`src/rtl/dmem_arbiter_if.sv`:
```
// Single-master access bus for dmem_arbiter: request/beat handshake plus data.
// The master modport is the requester side; the slave modport is the arbiter side.
interface dmem_arbiter_if;
  logic        req;
  logic        we;
  logic        lock;
  logic [31:0] addr;
  logic [31:0] wdata;
  logic        ack;
  logic [31:0] rdata;

  modport master (
    output req, we, lock, addr, wdata,
    input  ack, rdata
  );

  modport slave (
    input  req, we, lock, addr, wdata,
    output ack, rdata
  );
endinterface

```
`src/rtl/dmem_arbiter.sv`:
```
// Two-master data-memory arbiter: registered ownership, round-robin or fixed priority,
// bounded locked bursts. Optional stall counter when DMEM_ARB_PERF_EN is defined.
module dmem_arbiter #(
  parameter int unsigned PRIORITY_MODE = 0,
  parameter int unsigned LOCK_MAX      = 8
) (
  input  logic          sysclk,
  input  logic          reset,
  dmem_arbiter_if.slave m0,
  dmem_arbiter_if.slave m1,
  output logic [31:0]   mem_addr,
  output logic [31:0]   mem_wdata,
  output logic          mem_write,
  output logic          mem_read,
  input  logic [31:0]   mem_rdata
`ifdef DMEM_ARB_PERF_EN
  ,
  input  logic          perf_clr,
  output logic [15:0]   stall_cnt
`endif
);

  localparam logic [7:0] LockLast = 8'(LOCK_MAX - 1);

  typedef enum logic [1:0] {OwnNone, OwnM0, OwnM1} owner_e;

  owner_e     owner_q, owner_d;
  logic       last_q, last_d;
  logic [7:0] beat_q, beat_d;
  logic       active0, active1;
  logic       keep_lock;

  assign active0 = (owner_q == OwnM0) & m0.req;
  assign active1 = (owner_q == OwnM1) & m1.req;

  always_ff @(posedge sysclk or posedge reset) begin
    if (reset) begin
      owner_q <= OwnNone;
      last_q  <= 1'b1;
      beat_q  <= 8'd0;
    end else begin
      owner_q <= owner_d;
      last_q  <= last_d;
      beat_q  <= beat_d;
    end
  end

  always_comb begin
    owner_d   = owner_q;
    beat_d    = beat_q;
    last_d    = last_q;
    keep_lock = 1'b0;
    if (active0) begin
      last_d = 1'b0;
    end else if (active1) begin
      last_d = 1'b1;
    end
    keep_lock = (active0 & m0.lock & ((beat_q < LockLast) | ~m1.req)) |
                (active1 & m1.lock & ((beat_q < LockLast) | ~m0.req));
    // The tie-break uses last_d so the beat finishing now counts as served.
    if (keep_lock) begin
      owner_d = owner_q;
    end else if (!m0.req && !m1.req) begin
      owner_d = OwnNone;
    end else if (m0.req && !m1.req) begin
      owner_d = OwnM0;
    end else if (!m0.req && m1.req) begin
      owner_d = OwnM1;
    end else if (PRIORITY_MODE != 0) begin
      owner_d = OwnM0;
    end else begin
      owner_d = last_d ? OwnM0 : OwnM1;
    end
    if (keep_lock) begin
      beat_d = (beat_q == 8'hFF) ? beat_q : beat_q + 8'd1;
    end else if ((owner_d != owner_q) || (active0 & ~m0.lock) || (active1 & ~m1.lock)) begin
      beat_d = 8'd0;
    end
  end

  always_comb begin
    m0.ack    = active0;
    m1.ack    = active1;
    mem_addr  = 32'd0;
    mem_wdata = 32'd0;
    mem_write = 1'b0;
    mem_read  = 1'b0;
    if (active0) begin
      mem_addr  = m0.addr;
      mem_wdata = m0.wdata;
      mem_write = m0.we;
      mem_read  = ~m0.we;
    end else if (active1) begin
      mem_addr  = m1.addr;
      mem_wdata = m1.wdata;
      mem_write = m1.we;
      mem_read  = ~m1.we;
    end
  end

  assign m0.rdata = mem_rdata;
  assign m1.rdata = mem_rdata;

`ifdef DMEM_ARB_PERF_EN
  logic stall;
  assign stall = (m0.req & ~active0) | (m1.req & ~active1);

  always_ff @(posedge sysclk or posedge reset) begin
    if (reset) begin
      stall_cnt <= 16'd0;
    end else if (perf_clr) begin
      stall_cnt <= 16'd0;
    end else if (stall && (stall_cnt != 16'hFFFF)) begin
      stall_cnt <= stall_cnt + 16'd1;
    end
  end
`endif

endmodule
```
`src/flat_wrapper.sv`:
```
// flat-port wrapper written by rule: the top's interface ports become plain ports
module dmem_arbiter_flat 
#(
  parameter int unsigned PRIORITY_MODE = 0,
  parameter int unsigned LOCK_MAX      = 8
)
  (sysclk, reset, mem_addr, mem_wdata, mem_write, mem_read, mem_rdata, m0_req, m0_we, m0_lock, m0_addr, m0_wdata, m0_ack, m0_rdata, m1_req, m1_we, m1_lock, m1_addr, m1_wdata, m1_ack, m1_rdata);
  dmem_arbiter_if m0_i ();
  dmem_arbiter_if m1_i ();
  input  logic sysclk;
  input  logic reset;
  output logic [31:0] mem_addr;
  output logic [31:0] mem_wdata;
  output logic mem_write;
  output logic mem_read;
  input  logic [31:0] mem_rdata;
  input wire logic [$bits(m0_i.req)-1:0] m0_req;
  input wire logic [$bits(m0_i.we)-1:0] m0_we;
  input wire logic [$bits(m0_i.lock)-1:0] m0_lock;
  input wire logic [$bits(m0_i.addr)-1:0] m0_addr;
  input wire logic [$bits(m0_i.wdata)-1:0] m0_wdata;
  output wire logic [$bits(m0_i.ack)-1:0] m0_ack;
  output wire logic [$bits(m0_i.rdata)-1:0] m0_rdata;
  input wire logic [$bits(m1_i.req)-1:0] m1_req;
  input wire logic [$bits(m1_i.we)-1:0] m1_we;
  input wire logic [$bits(m1_i.lock)-1:0] m1_lock;
  input wire logic [$bits(m1_i.addr)-1:0] m1_addr;
  input wire logic [$bits(m1_i.wdata)-1:0] m1_wdata;
  output wire logic [$bits(m1_i.ack)-1:0] m1_ack;
  output wire logic [$bits(m1_i.rdata)-1:0] m1_rdata;
  assign m0_i.req = m0_req;
  assign m0_i.we = m0_we;
  assign m0_i.lock = m0_lock;
  assign m0_i.addr = m0_addr;
  assign m0_i.wdata = m0_wdata;
  assign m0_ack = m0_i.ack;
  assign m0_rdata = m0_i.rdata;
  assign m1_i.req = m1_req;
  assign m1_i.we = m1_we;
  assign m1_i.lock = m1_lock;
  assign m1_i.addr = m1_addr;
  assign m1_i.wdata = m1_wdata;
  assign m1_ack = m1_i.ack;
  assign m1_rdata = m1_i.rdata;
  dmem_arbiter #(.PRIORITY_MODE(PRIORITY_MODE), .LOCK_MAX(LOCK_MAX)) u_core (.sysclk(sysclk), .reset(reset), .m0(m0_i), .m1(m1_i), .mem_addr(mem_addr), .mem_wdata(mem_wdata), .mem_write(mem_write), .mem_read(mem_read), .mem_rdata(mem_rdata));
endmodule
```
`config.mk`:
```
export PLATFORM = asap7
export DESIGN_NAME = dmem_arbiter_flat
export DESIGN_NICKNAME = d
export VERILOG_FILES = /design/src/rtl/dmem_arbiter_if.sv /design/src/rtl/dmem_arbiter.sv /design/src/flat_wrapper.sv
export SDC_FILE = /design/constraint.sdc
export NUM_CORES = 1
export LEC_CHECK = 0
export BUFFER_PORTS_ARGS = -buffer_cell BUFx2_ASAP7_75t_R
export CAP_MARGIN = 20
export CORE_UTILIZATION = 30
export CORNER = TC
export CTS_BUF_LIST = BUFx4_ASAP7_75t_R
export DETAILED_ROUTE_END_ITERATION = 10
export GPL_TIMING_DRIVEN = 0
export HOLD_SLACK_MARGIN = 12.0
export PLACE_DENSITY = 0.78
export SETUP_SLACK_MARGIN = 20.0
export SKIP_CTS_REPAIR_TIMING = 1
export SYNTH_ARGS = -nofsm -noshare
export SYNTH_HDL_FRONTEND = slang
export SYNTH_SLANG_ARGS = --single-unit
```
`constraint.sdc`:
```
# times in ps, capacitances in fF
create_clock -name sysclk -period 340 [get_ports sysclk]
set_clock_uncertainty 10 [all_clocks]
set_input_delay 68 -clock sysclk [delete_from_list [all_inputs] [get_ports sysclk]]
set_output_delay 68 -clock sysclk [all_outputs]
set_load 5 [all_outputs]
```
==> summary.md, run 1 <==
| Metric | Value |
|---|---|
| Status | `finished, violations left` |
| Failing checks | `negative setup slack` |
| Crit path launch type | `flop` |
| WP data required | `between 200 and 300 ps` |
| Cell row count | `33` |
| Cells along the critical path | `BUFx6f, OR3x2, INVx4, BUFx12f, BUFx12f, AO22x2, BUFx6f` |
| Width of the die | `between 10 and 15 microns` |
| Peak Freq | `2710 MHz` |
| Worst skew pair latency | `between 40 and 50 ps` |
| CTS root buf | `BUFx4` |
| Area grow syn2layout | `128%` |
| WHS | `28.8 ps` |
| Max VDD drop | `2440 uV` |
| Vias/cell | `6.38` |
| Critical Path AT | `290 ps` |
| Core ar. | `slightly above 80 sq um` |
| IO Port Bufs | `267` |
| Die ar. | `127 sq um` |
| Max-cap violation count | `0` |
| H-Tree Depth | `1` |
| Dpl hpwl | `1210 microns` |
| Hold Vio Cnt, Final | `0` |
| Tcrit/Tclk final | `1.08` |
| Post-Synthesis Cells | `232` |
| FF+latch count, synth | `11` |
| Most common cell after layout, fill and taps aside | `BUFx2` |
| Reg clk slew, reported paths | `16 ps` |
| Gr ovfl total | `0` |
| Lkg Pwr | `between 0.06 and 0.07 uW` |
| Cell variety after synth | `32` |
| Via count | `~3800` |
| CP Class | `flop to output port` |
| CTS tree | `built` |
| Crit. End Element | `output port` |
| Largest net degree at the start of global routing | `12` |
| Slew Limit Fails | `0` |
| Initial Util | `0.314` |
| Power Density | `7350 mW/mm^2` |
| Pre-CTS setup slack | `-38.0 ps` |
| DRC viols | `0` |
| Crit path buf inv count | `5` |
| Number of routed nets with antenna violations | `0` |
| Die H | `11.3 microns` |
| Final worst slack | `-28.5 ps` |
| Most frequent cells in the layout | `BUFx2, BUFx6f, AO22x2` |
| Num CTS Buffers | `3` |
| Crit-path max cell delay | `61 ps` |
| Synth area leaders | `AO22x1, BUFx2, DFFASRHQNx1` |
| Final nets | `around 700` |
| Antenna diode count | `0` |
| Slew @ Worst Pin | `96.1 ps` |
| Critical path peak fanout | `7` |
| Average size of a mapped cell | `0.111 sq um` |
| Synth warn | `1` |
| Wire per inst | `2.49 microns` |
| Fraction of layout cells with a size suffix above 1 | `0.847` |
| Clock buffer depth | `2` |
| Largest area contributor in the netlist | `AO22x1` |
| Global-route wire length before repair | `1900 microns` |
| RSZ-0062 raised after global routing | `true` |
| Post-Syn Area | `25.7 sq um` |
| Max-slew headroom | `0.700` |
| Ports | `300` |
| Final WL | `approximately 1500 microns` |
| Crit-path leading delay family | `buffers and inverters` |
| Share of the synthesized area in the top cell type | `0.342` |
| Slowest cell on crit path | `DFFASRHQNx1` |
| TritonRoute pass-1 iters | `5` |
| Seq/Total Area, Yosys | `0.162` |
| Total track usage | `0.121` |
| Placer Congestion | `0.607` |
| # setup viols final | `65` |
| Number of global-route vias before repair | `~3500` |
| Final min period | `368 ps` |
| Hold Crit Class | `primary input to asynchronous set/reset pin` |
| Initial DRC Count | `52` |
| Clock sinks | `11` |
layer usage:
metal / vias to the layer above / wire length, microns / GRT usage
M1: 1390 / - / -
M2: 1843 / 425 / 0.217
M3: 481 / 573 / 0.206
M4: 132 / 356 / 0.124
M5: 0 / 144 / 0.0566
M6: 0 / 0 / 0
M7: - / 0 / 0
synthesized netlist by cell type, drive strengths merged:
| library cell | number |
|---|---|
| OR3 | 7 |
| AND4 | 2 |
| OR4 | 3 |
| AND3 | 5 |
| AO22 | 67 |
| MAJ | 1 |
| AOI21 | 1 |
| OA21 | 6 |
| TIEHI | 1 |
| INV | 14 |
| NOR3 | 1 |
| AND2 | 4 |
| OAI21 | 2 |
| AO21 | 8 |
| NOR2 | 1 |
| OR2 | 2 |
| AND5 | 1 |
| AO32 | 1 |
| XOR2 | 1 |
| AOI22 | 2 |
| AOI211 | 1 |
| NAND2 | 6 |
| BUF | 80 |
| OA211 | 1 |
| NAND3 | 2 |
| XNOR2 | 1 |
| DFFASRHQN | 11 |
state kept, by name (all words and copies together), names as in the netlist:
name            count
u_core.beat_q       8
u_core.owner_q      2
u_core.last_q       1
cell families (layout without fill, tap and decap cells):
kind of cell,after synthesis,in the layout,synth area share
and+or+nand+nor,34,34,0.129
AOI/OAI and AO/OA,89,89,0.434
DFF,11,11,0.162
adders and majority gates,1,1,0.00510
xor gates and xnor gates,2,2,0.0125
buffers and inverters,94,389,0.255
other,1,11,0.00170
metrics by stage:
step	total power (uW)	area [sq um]	util	cells	TNS, ps
after CTS	322	47.9	0.586	579	-3417
after detailed placement	287	47.5	0.581	575	-1071
after global placement	286	47.5	0.581	575	-990
final	430	58.6	0.716	603	-1521
after global routing	443	58.6	0.716	603	-1950
after floorplan	201	26.1	-	242	0
power by group:
| part | leakage [uW] | internal, uW | total, uW | switching (uW) |
|---|---|---|---|---|
| Combinational | 0.0677 | 192 | 360 | 167 |
| Clock | 0.000477 | 21.0 | 33.9 | 12.9 |
| Sequential | 0.00165 | 31.1 | 36.8 | 5.69 |
| Total | 0.0698 | 244 | 430 | 186 |
final timing paths:
path                                         from           endpoint  slack, ps  depth (start not counted)
worst max register to register  u_core.owner_q[1]   u_core.beat_q[3]         22                          9
max in group asynchronous                   reset      u_core.last_q        244                          2
worst min register to register   u_core.beat_q[6]   u_core.beat_q[6]         59                          1
min in group sysclk                       m1_lock  u_core.owner_q[0]         50                          3
worst max-delay path            u_core.owner_q[1]       mem_wdata[7]        -28                          7
worst min-delay path                        reset   u_core.beat_q[3]         29                          2
layout make-up:
type,instances,area [sq um]
tap,66,1.92
timing repair buffer,291,27.3
clock buffer,4,0.408
inverter,14,0.685
sequential,11,4.17
fill,370,23.2
tie,11,0.481
buffer,80,7.68
multi-input combinational,126,16.0
(Power assumes the default switching activity.)
==> inputs of run 2 (changes only) <==
--- a/config.mk
+++ b/config.mk
@@ -5,15 +5,17 @@
 export SDC_FILE = /design/constraint.sdc
 export NUM_CORES = 1
 export LEC_CHECK = 0
+export ABC_AREA = 1
 export BUFFER_PORTS_ARGS = -buffer_cell BUFx2_ASAP7_75t_R
 export CAP_MARGIN = 20
-export CORE_UTILIZATION = 30
+export CORE_UTILIZATION = 33
 export CORNER = TC
 export CTS_BUF_LIST = BUFx4_ASAP7_75t_R
 export DETAILED_ROUTE_END_ITERATION = 10
 export GPL_TIMING_DRIVEN = 0
 export HOLD_SLACK_MARGIN = 12.0
-export PLACE_DENSITY = 0.78
+export PLACE_DENSITY = 0.83
+export RECOVER_POWER = 100
 export SETUP_SLACK_MARGIN = 20.0
 export SKIP_CTS_REPAIR_TIMING = 1
 export SYNTH_ARGS = -nofsm -noshare
==> summary.md, run 2 <==
| Metric | Value |
|---|---|
| Largest registers | `u_core.beat_q: 8 flops, u_core.owner_q: 2 flops, u_core.last_q: 1 flops` |
| Final min period | `359 ps (-9.56 ps)` |
| Post-Syn Area | `26.6 sq um (+3.5%)` |
| Clock sinks | `11 (unchanged)` |
| Crit. End Element | `output port` |
| Clock buffer depth | `2 (unchanged)` |
| Max FFs per register | `8 (unchanged)` |
| Synth warn | `1 (unchanged)` |
| Total track usage | `0.141 (+0.0202)` |
| Dpl hpwl | `1350 microns (+11%)` |
| Crit path buf inv count | `4 (-1)` |
| Die ar. | `121 sq um (-4.9%)` |
| Num CTS Buffers | `3 (unchanged)` |
| Power Density | `7430 mW/mm^2 (+1.0%)` |
| Max-cap violation count | `0 (unchanged)` |
| CTS tree | `built` |
| Final worst slack | `-18.9 ps (+9.56 ps)` |
| Filler cells | `389 (+5.1%)` |
| IO Port Bufs | `266 (-0.37%)` |
| Crit-path max cell delay | `69 ps (+8 ps)` |
| Average size of a mapped cell | `0.110 sq um (-0.35%)` |
| Via count | `3957 (+2.9%)` |
| Cell row count | `32 (-3.0%)` |
| Seq/Total Area, Yosys | `0.157 (-0.00551)` |
| Die H | `11.0 microns (-2.5%)` |
| Dominant synthesized flop cell | `DFFASRHQNx1` |
| Max VDD drop | `2000 uV (-18%)` |
| Status | `finished, violations left` |
| WHS | `29.8 ps (+0.973 ps)` |
| Tcrit/Tclk final | `1.06 (-0.0281)` |
| Initial Util | `0.346 (+0.0314)` |
| Share of the synthesized area in the top cell type | `0.321 (-0.0215)` |
| Cells along the critical path | `BUFx3, NAND2x2, NOR2x2, BUFx6f, BUFx6f, AO22x2, BUFx6f` |
| Top cell by count, worst path | `BUFx6f` |
| RSZ-0062 raised after global routing | `true` |
| Final WL | `1680 microns (+12%)` |
| Width of the die | `11.0 microns (-2.5%)` |
| Ports | `300 (unchanged)` |
| Most common cell after layout, fill and taps aside | `BUFx2` |
| Slowest cell on crit path | `DFFASRHQNx1` |
| Final std cells w/o fill | `611 (+1.3%)` |
| Most frequent cells in the layout | `BUFx2, BUFx6f, AO22x2` |
| Final nets | `716 (+1.4%)` |
| Largest area contributor in the netlist | `AO22x1` |
| Largest net degree at the start of global routing | `12 (unchanged)` |
| Cell variety after synth | `24 (-25%)` |
| Placed cells | `581 (+1.0%)` |
| Crit path launch type | `flop` |
| Number of routed nets with antenna violations | `0 (unchanged)` |
| Most frequent cells after synthesis | `BUFx2, AO22x1, INVx1` |
| Post-Synthesis Cells | `241 (+3.9%)` |
| Register area | `4.17 sq um (unchanged)` |
| DRC viols | `0 (unchanged)` |
| Failing checks | `negative setup slack` |
| Gr ovfl total | `0 (unchanged)` |
| CP Class | `flop to output port` |
| Area grow syn2layout | `117%` |
| TritonRoute pass-1 iters | `2 (-3)` |
| Fraction of layout cells with a size suffix above 1 | `0.797 (-0.0502)` |
| # setup viols final | `64 (-1.5%)` |
| Core ar. | `77.0 sq um (-5.9%)` |
| Peak Freq | `2790 MHz (+2.7%)` |
| Worst skew pair latency | `48 ps (about the same)` |
| Critical Path AT | `281 ps (-10 ps)` |
| WP data required | `262 ps (about the same)` |
| Initial DRC Count | `38 (-27%)` |
| Antenna diode count | `0 (unchanged)` |
| CTS root buf | `BUFx4` |
| Number of global-route vias before repair | `3604 (+3.7%)` |
| Total Power | `429 uW (-0.44%)` |
| Async SR Flop Fraction | `1.00 (unchanged)` |
| Reg clk slew, reported paths | `15 ps (about the same)` |
| Lkg Pwr | `0.0652 uW (-6.6%)` |
| Vias/cell | `6.48 (+1.5%)` |
| Count leader, synth | `BUFx2` |
| R2r startpoint | `u_core.owner_q[1]` |
| Critical Path Source | `u_core.owner_q[1]` |
| FF+latch count, synth | `11 (unchanged)` |
| Top reg by flops | `u_core.beat_q` |
| Placer Congestion | `0.596 (-1.8%)` |
| M4 WL | `269 microns (-24%)` |
| M3 WL | `751 microns (+31%)` |
| Hold Crit Class | `primary input to asynchronous set/reset pin` |
| Post-route M2 wirelength | `433 microns (+1.9%)` |
| Synth area leaders | `AO22x1, BUFx2, DFFASRHQNx1` |
| Pre-CTS setup slack | `-24.0 ps (+14.0 ps)` |
| Crit-path leading delay family | `buffers and inverters` |
| Wire per inst | `2.75 microns (+10%)` |
| Critical path peak fanout | `8 (+1)` |
| H-Tree Depth | `1 (unchanged)` |
| Area of the multi-input gates | `16.4 sq um (+2.7%)` |
| Max-slew headroom | `0.699 (about the same)` |
| Hold Vio Cnt, Final | `0 (unchanged)` |
| Global-route wire length before repair | `2100 microns (+10%)` |
| Slew @ Worst Pin | `96.2 ps (+0.105 ps)` |
| Slew Limit Fails | `0 (unchanged)` |
[run 2: cell types whose count changed in the layout (fill, tap and decap cells not counted), sizes merged, moves of 3 or more]
cell   delta
OR4       -3
AOI21     +6
INV       +6
OAI21    +12
NOR2      +9
OAI22     +3
AO21      -7
NAND2     +3
OA21      -6
[run 2: layout make-up]
class,count,share of cell area
plain buffers,80,0.134
clock buffers,4,0.00708
inverters,20,0.0169
multi-input cells,129,0.284
flip-flops and latches,11,0.0723
well taps,64,0.0323
tie cells,11,0.00834
repair buffers,292,0.445
[run 2: path summary, 6_finish.rpt]
path	end	cells after the start	slack [ps]
max in group asynchronous	u_core.last_q	2	242
setup / recovery	mem_wdata[17]	7	-19
hold reg to reg	u_core.beat_q[2]	1	46
hold / removal	u_core.beat_q[2]	2	30
min in group sysclk	u_core.owner_q[0]	3	36
setup reg to reg	u_core.beat_q[4]	13	4
[run 2: through the flow]
stage / area (sq um) / util / TNS [ps]
after CTS: 49.3 / 0.641 / -3993
after detailed placement: 48.9 / 0.635 / -872
after global routing: 57.7 / 0.749 / -1319
after global placement: 48.9 / 0.635 / -710
after floorplan: 27.6 / - / 0
final: 57.7 / 0.749 / -882
[run 2: logic make-up (layout without fill, tap and decap cells)]
logic type                count (synthesis)  in the layout  share of synthesized area
buffers and inverters                   100            396                      0.256
AOI/OAI and AO/OA                        91             91                      0.438
and+or+nand+nor                          37             37                      0.141
DFF                                      11             11                      0.157
other                                     1             11                    0.00164
xor gates and xnor gates                  1              1                    0.00603
[run 2: power by group]
part / switching [uW] / internal [uW]
Clock: 12.4 / 21.0
Combinational: 181 / 178
Sequential: 4.39 / 31.9
Total: 198 / 231
[run 2: per-layer routing]
metal	track usage	vias to the layer above
M2	0.226	1881
M1	-	1395
M5	0.103	4
M3	0.270	472
M6	0.00633	6
M4	0.0968	199
M7	0	-
==> inputs of run 3 (changes only) <==
--- a/config.mk
+++ b/config.mk
@@ -11,6 +11,7 @@
 export CORE_UTILIZATION = 33
 export CORNER = TC
 export CTS_BUF_LIST = BUFx4_ASAP7_75t_R
+export CTS_CLUSTER_DIAMETER = 40
 export DETAILED_ROUTE_END_ITERATION = 10
 export GPL_TIMING_DRIVEN = 0
 export HOLD_SLACK_MARGIN = 12.0
==> constraint.sdc (replaced) <==
# times in ps, capacitances in fF
create_clock -name sysclk -period 400 [get_ports sysclk]
set_clock_uncertainty 10 [all_clocks]
set_input_delay 80 -clock sysclk [delete_from_list [all_inputs] [get_ports sysclk]]
set_output_delay 80 -clock sysclk [all_outputs]
set_load 5 [all_outputs]
==> summary.md, run 3 (synthesis gave the netlist of run 2 again) <==
| Metric | Value |
|---|---|
| CTS tree | `built` |
| Global-route wire length before repair | `2100 microns (+0.14%)` |
| Total Power | `303 uW (-29%)` |
| CP Class | `flop to output port` |
| Total track usage | `0.142 (+0.00107)` |
| Critical Path End | `mem_wdata[4]` |
| Initial DRC Count | `48 (+26%)` |
| Ports | `300 (unchanged)` |
| Wire per inst | `2.59 microns (-5.8%)` |
| RSZ-0062 raised after global routing | `true` |
| Cell row count | `32 (unchanged)` |
| Slew Limit Fails | `0 (unchanged)` |
| DRC viols | `0 (unchanged)` |
| IO Port Bufs | `266 (unchanged)` |
| WP data required | `310 ps (+48 ps)` |
| Area of the multi-input gates | `15.8 sq um (-3.6%)` |
| Reg-to-Reg End | `u_core.beat_q[2]` |
| Clock buffer depth | `2 (unchanged)` |
| Die H | `11.0 microns (unchanged)` |
| Vias/cell | `6.33 (-2.2%)` |
| Worst skew pair latency | `48 ps (about the same)` |
| Hold Crit Class | `primary input to asynchronous set/reset pin` |
| Post-DP Area | `48.3 sq um (-1.2%)` |
| Crit path launch type | `flop` |
| Peak Freq | `2580 MHz` |
| Die ar. | `121 sq um (unchanged)` |
| # setup viols final | `0 (-100%)` |
| Core ar. | `77.0 sq um (unchanged)` |
| Area grow syn2layout | `91.7%` |
| Initial Util | `0.346 (unchanged)` |
| Lkg Pwr | `0.0473 uW (-27%)` |
| Slew @ Worst Pin | `99.0 ps (+2.86 ps)` |
| Max FFs per register | `8 (unchanged)` |
| Top reg by flops | `u_core.beat_q` |
| Register area | `4.17 sq um (unchanged)` |
| Dpl hpwl | `1370 microns (+1.6%)` |
| Num CTS Buffers | `3 (unchanged)` |
| Number of routed nets with antenna violations | `0 (unchanged)` |
| TritonRoute pass-1 iters | `4 (+2)` |
| Final min period | `387 ps` |
| Status | `finished, final reports clean` |
| Reg2reg setup slack | `28 ps (+24 ps)` |
| Critical path peak fanout | `10 (+2)` |
| Max VDD drop | `1320 uV (-34%)` |
| Hold Vio Cnt, Final | `0 (unchanged)` |
| H-Tree Depth | `1 (unchanged)` |
| Tcrit/Tclk final | `0.968` |
| Most frequent cells in the layout | `BUFx2, AO22x1, BUFx3` |
| Largest registers | `u_core.beat_q: 8 flops, u_core.owner_q: 2 flops, u_core.last_q: 1 flops` |
| Power Density | `5940 mW/mm^2 (-20%)` |
| Critical Path AT | `297 ps (+16 ps)` |
| Critical Path Source | `u_core.owner_q[1]` |
| Number of global-route vias before repair | `3615 (+0.31%)` |
| Gr ovfl total | `0 (unchanged)` |
| Filler cells | `469 (+21%)` |
| Max-slew headroom | `0.691 (-0.00895)` |
| Largest net degree at the start of global routing | `12 (unchanged)` |
| Finished Cell Area | `51.0 sq um (-12%)` |
| CTS root buf | `BUFx4` |
| Fraction of layout cells with a size suffix above 1 | `0.725 (-0.0720)` |
| Final WL | `1540 microns (-8.2%)` |
| Final nets | `700 (-2.2%)` |
| R2r startpoint | `u_core.owner_q[1]` |
| Antenna diode count | `0 (unchanged)` |
| Width of the die | `11.0 microns (unchanged)` |
| Reg clk slew, reported paths | `17 ps (about the same)` |
| Clock sinks | `11 (unchanged)` |
| Crit. End Element | `output port` |
| Max-cap violation count | `0 (unchanged)` |
| Via count | `3768 (-4.8%)` |
| Placer Congestion | `0.613 (+2.8%)` |
| Most common cell after layout, fill and taps aside | `BUFx2` |
| R2R depth | `14 (+1)` |
## run 3: cell types whose count changed in the layout (fill, tap and decap cells not counted), moves of 2 or more
| cell | delta |
|---|---|
| AO22x2 | -32 |
| INVx1 | +2 |
| INVx3 | -2 |
| BUFx12f | -11 |
| BUFx4f | -2 |
| BUFx3 | -7 |
| BUFx2 | +39 |
| BUFx6f | -35 |
| AO22x1 | +32 |
## run 3: power breakdown
part | internal [uW] | total (uW) | switching, uW
sequential | 27.1 | 31.2 | 4.12
clock | 14.1 | 25.9 | 11.8
combinational | 106 | 246 | 140
## run 3: worst min path at each step
| stage | startpoint | endpoint | slack (ps) | cells after the start |
|---|---|---|---|---|
| 6_report | reset | u_core.beat_q[1] | 42 | 2 |
| 5_1_grt | reset | u_core.beat_q[2] | 44 | 2 |
| 4_1_cts | reset | u_core.beat_q[1] | 42 | 2 |
| 3_5_place_dp | u_core.beat_q[3] | u_core.beat_q[3] | 47 | 1 |
| 3_3_place_gp | u_core.beat_q[2] | u_core.beat_q[2] | 46 | 1 |
| 2_1_floorplan | u_core.beat_q[2] | u_core.beat_q[2] | 45 | 1 |
## run 3: area by class of cell
class	instances	area share
Buffer	80	0.127
Tap cell	64	0.0366
Inverter	20	0.0180
Clock buffer	3	0.00600
Sequential cell	11	0.0817
Timing Repair Buffer	276	0.410
Clock inverter	1	0.00114
Multi-Input combinational cell	129	0.310
Tie cell	11	0.00943
## run 3: through the flow
stage	TNS (ps)	cells	setup WS (ps)	hold WS, ps	utilization
2_1_floorplan	0	251	57.5	44.8	-
3_3_place_gp	0	581	18.2	45.8	0.627
6_report	0	595	12.6	41.6	0.663
4_1_cts	-1312	585	-38.9	41.5	0.632
3_5_place_dp	0	581	15.2	47.4	0.627
5_1_grt	0	595	6.53	43.6	0.663
## run 3: layer usage
| metal | routed length (microns) | GRT usage | up-vias |
|---|---|---|---|
| M7 | 0 | 0 | - |
| M6 | 0 | 0 | 0 |
| M5 | 269 | 0.135 | 0 |
| M4 | 249 | 0.0862 | 214 |
| M3 | 660 | 0.269 | 437 |
| M2 | 361 | 0.218 | 1755 |
| M1 | - | - | 1362 |
## run 3: worst max-delay path: stages (launching register included)
cell	delay (ps)
DFFASRHQNx1	66
BUFx2	31
BUFx6f	19
NAND2x2	12
NOR2x2	14
BUFx6f	24
BUFx6f	22
AO22x1	28
BUFx2	29
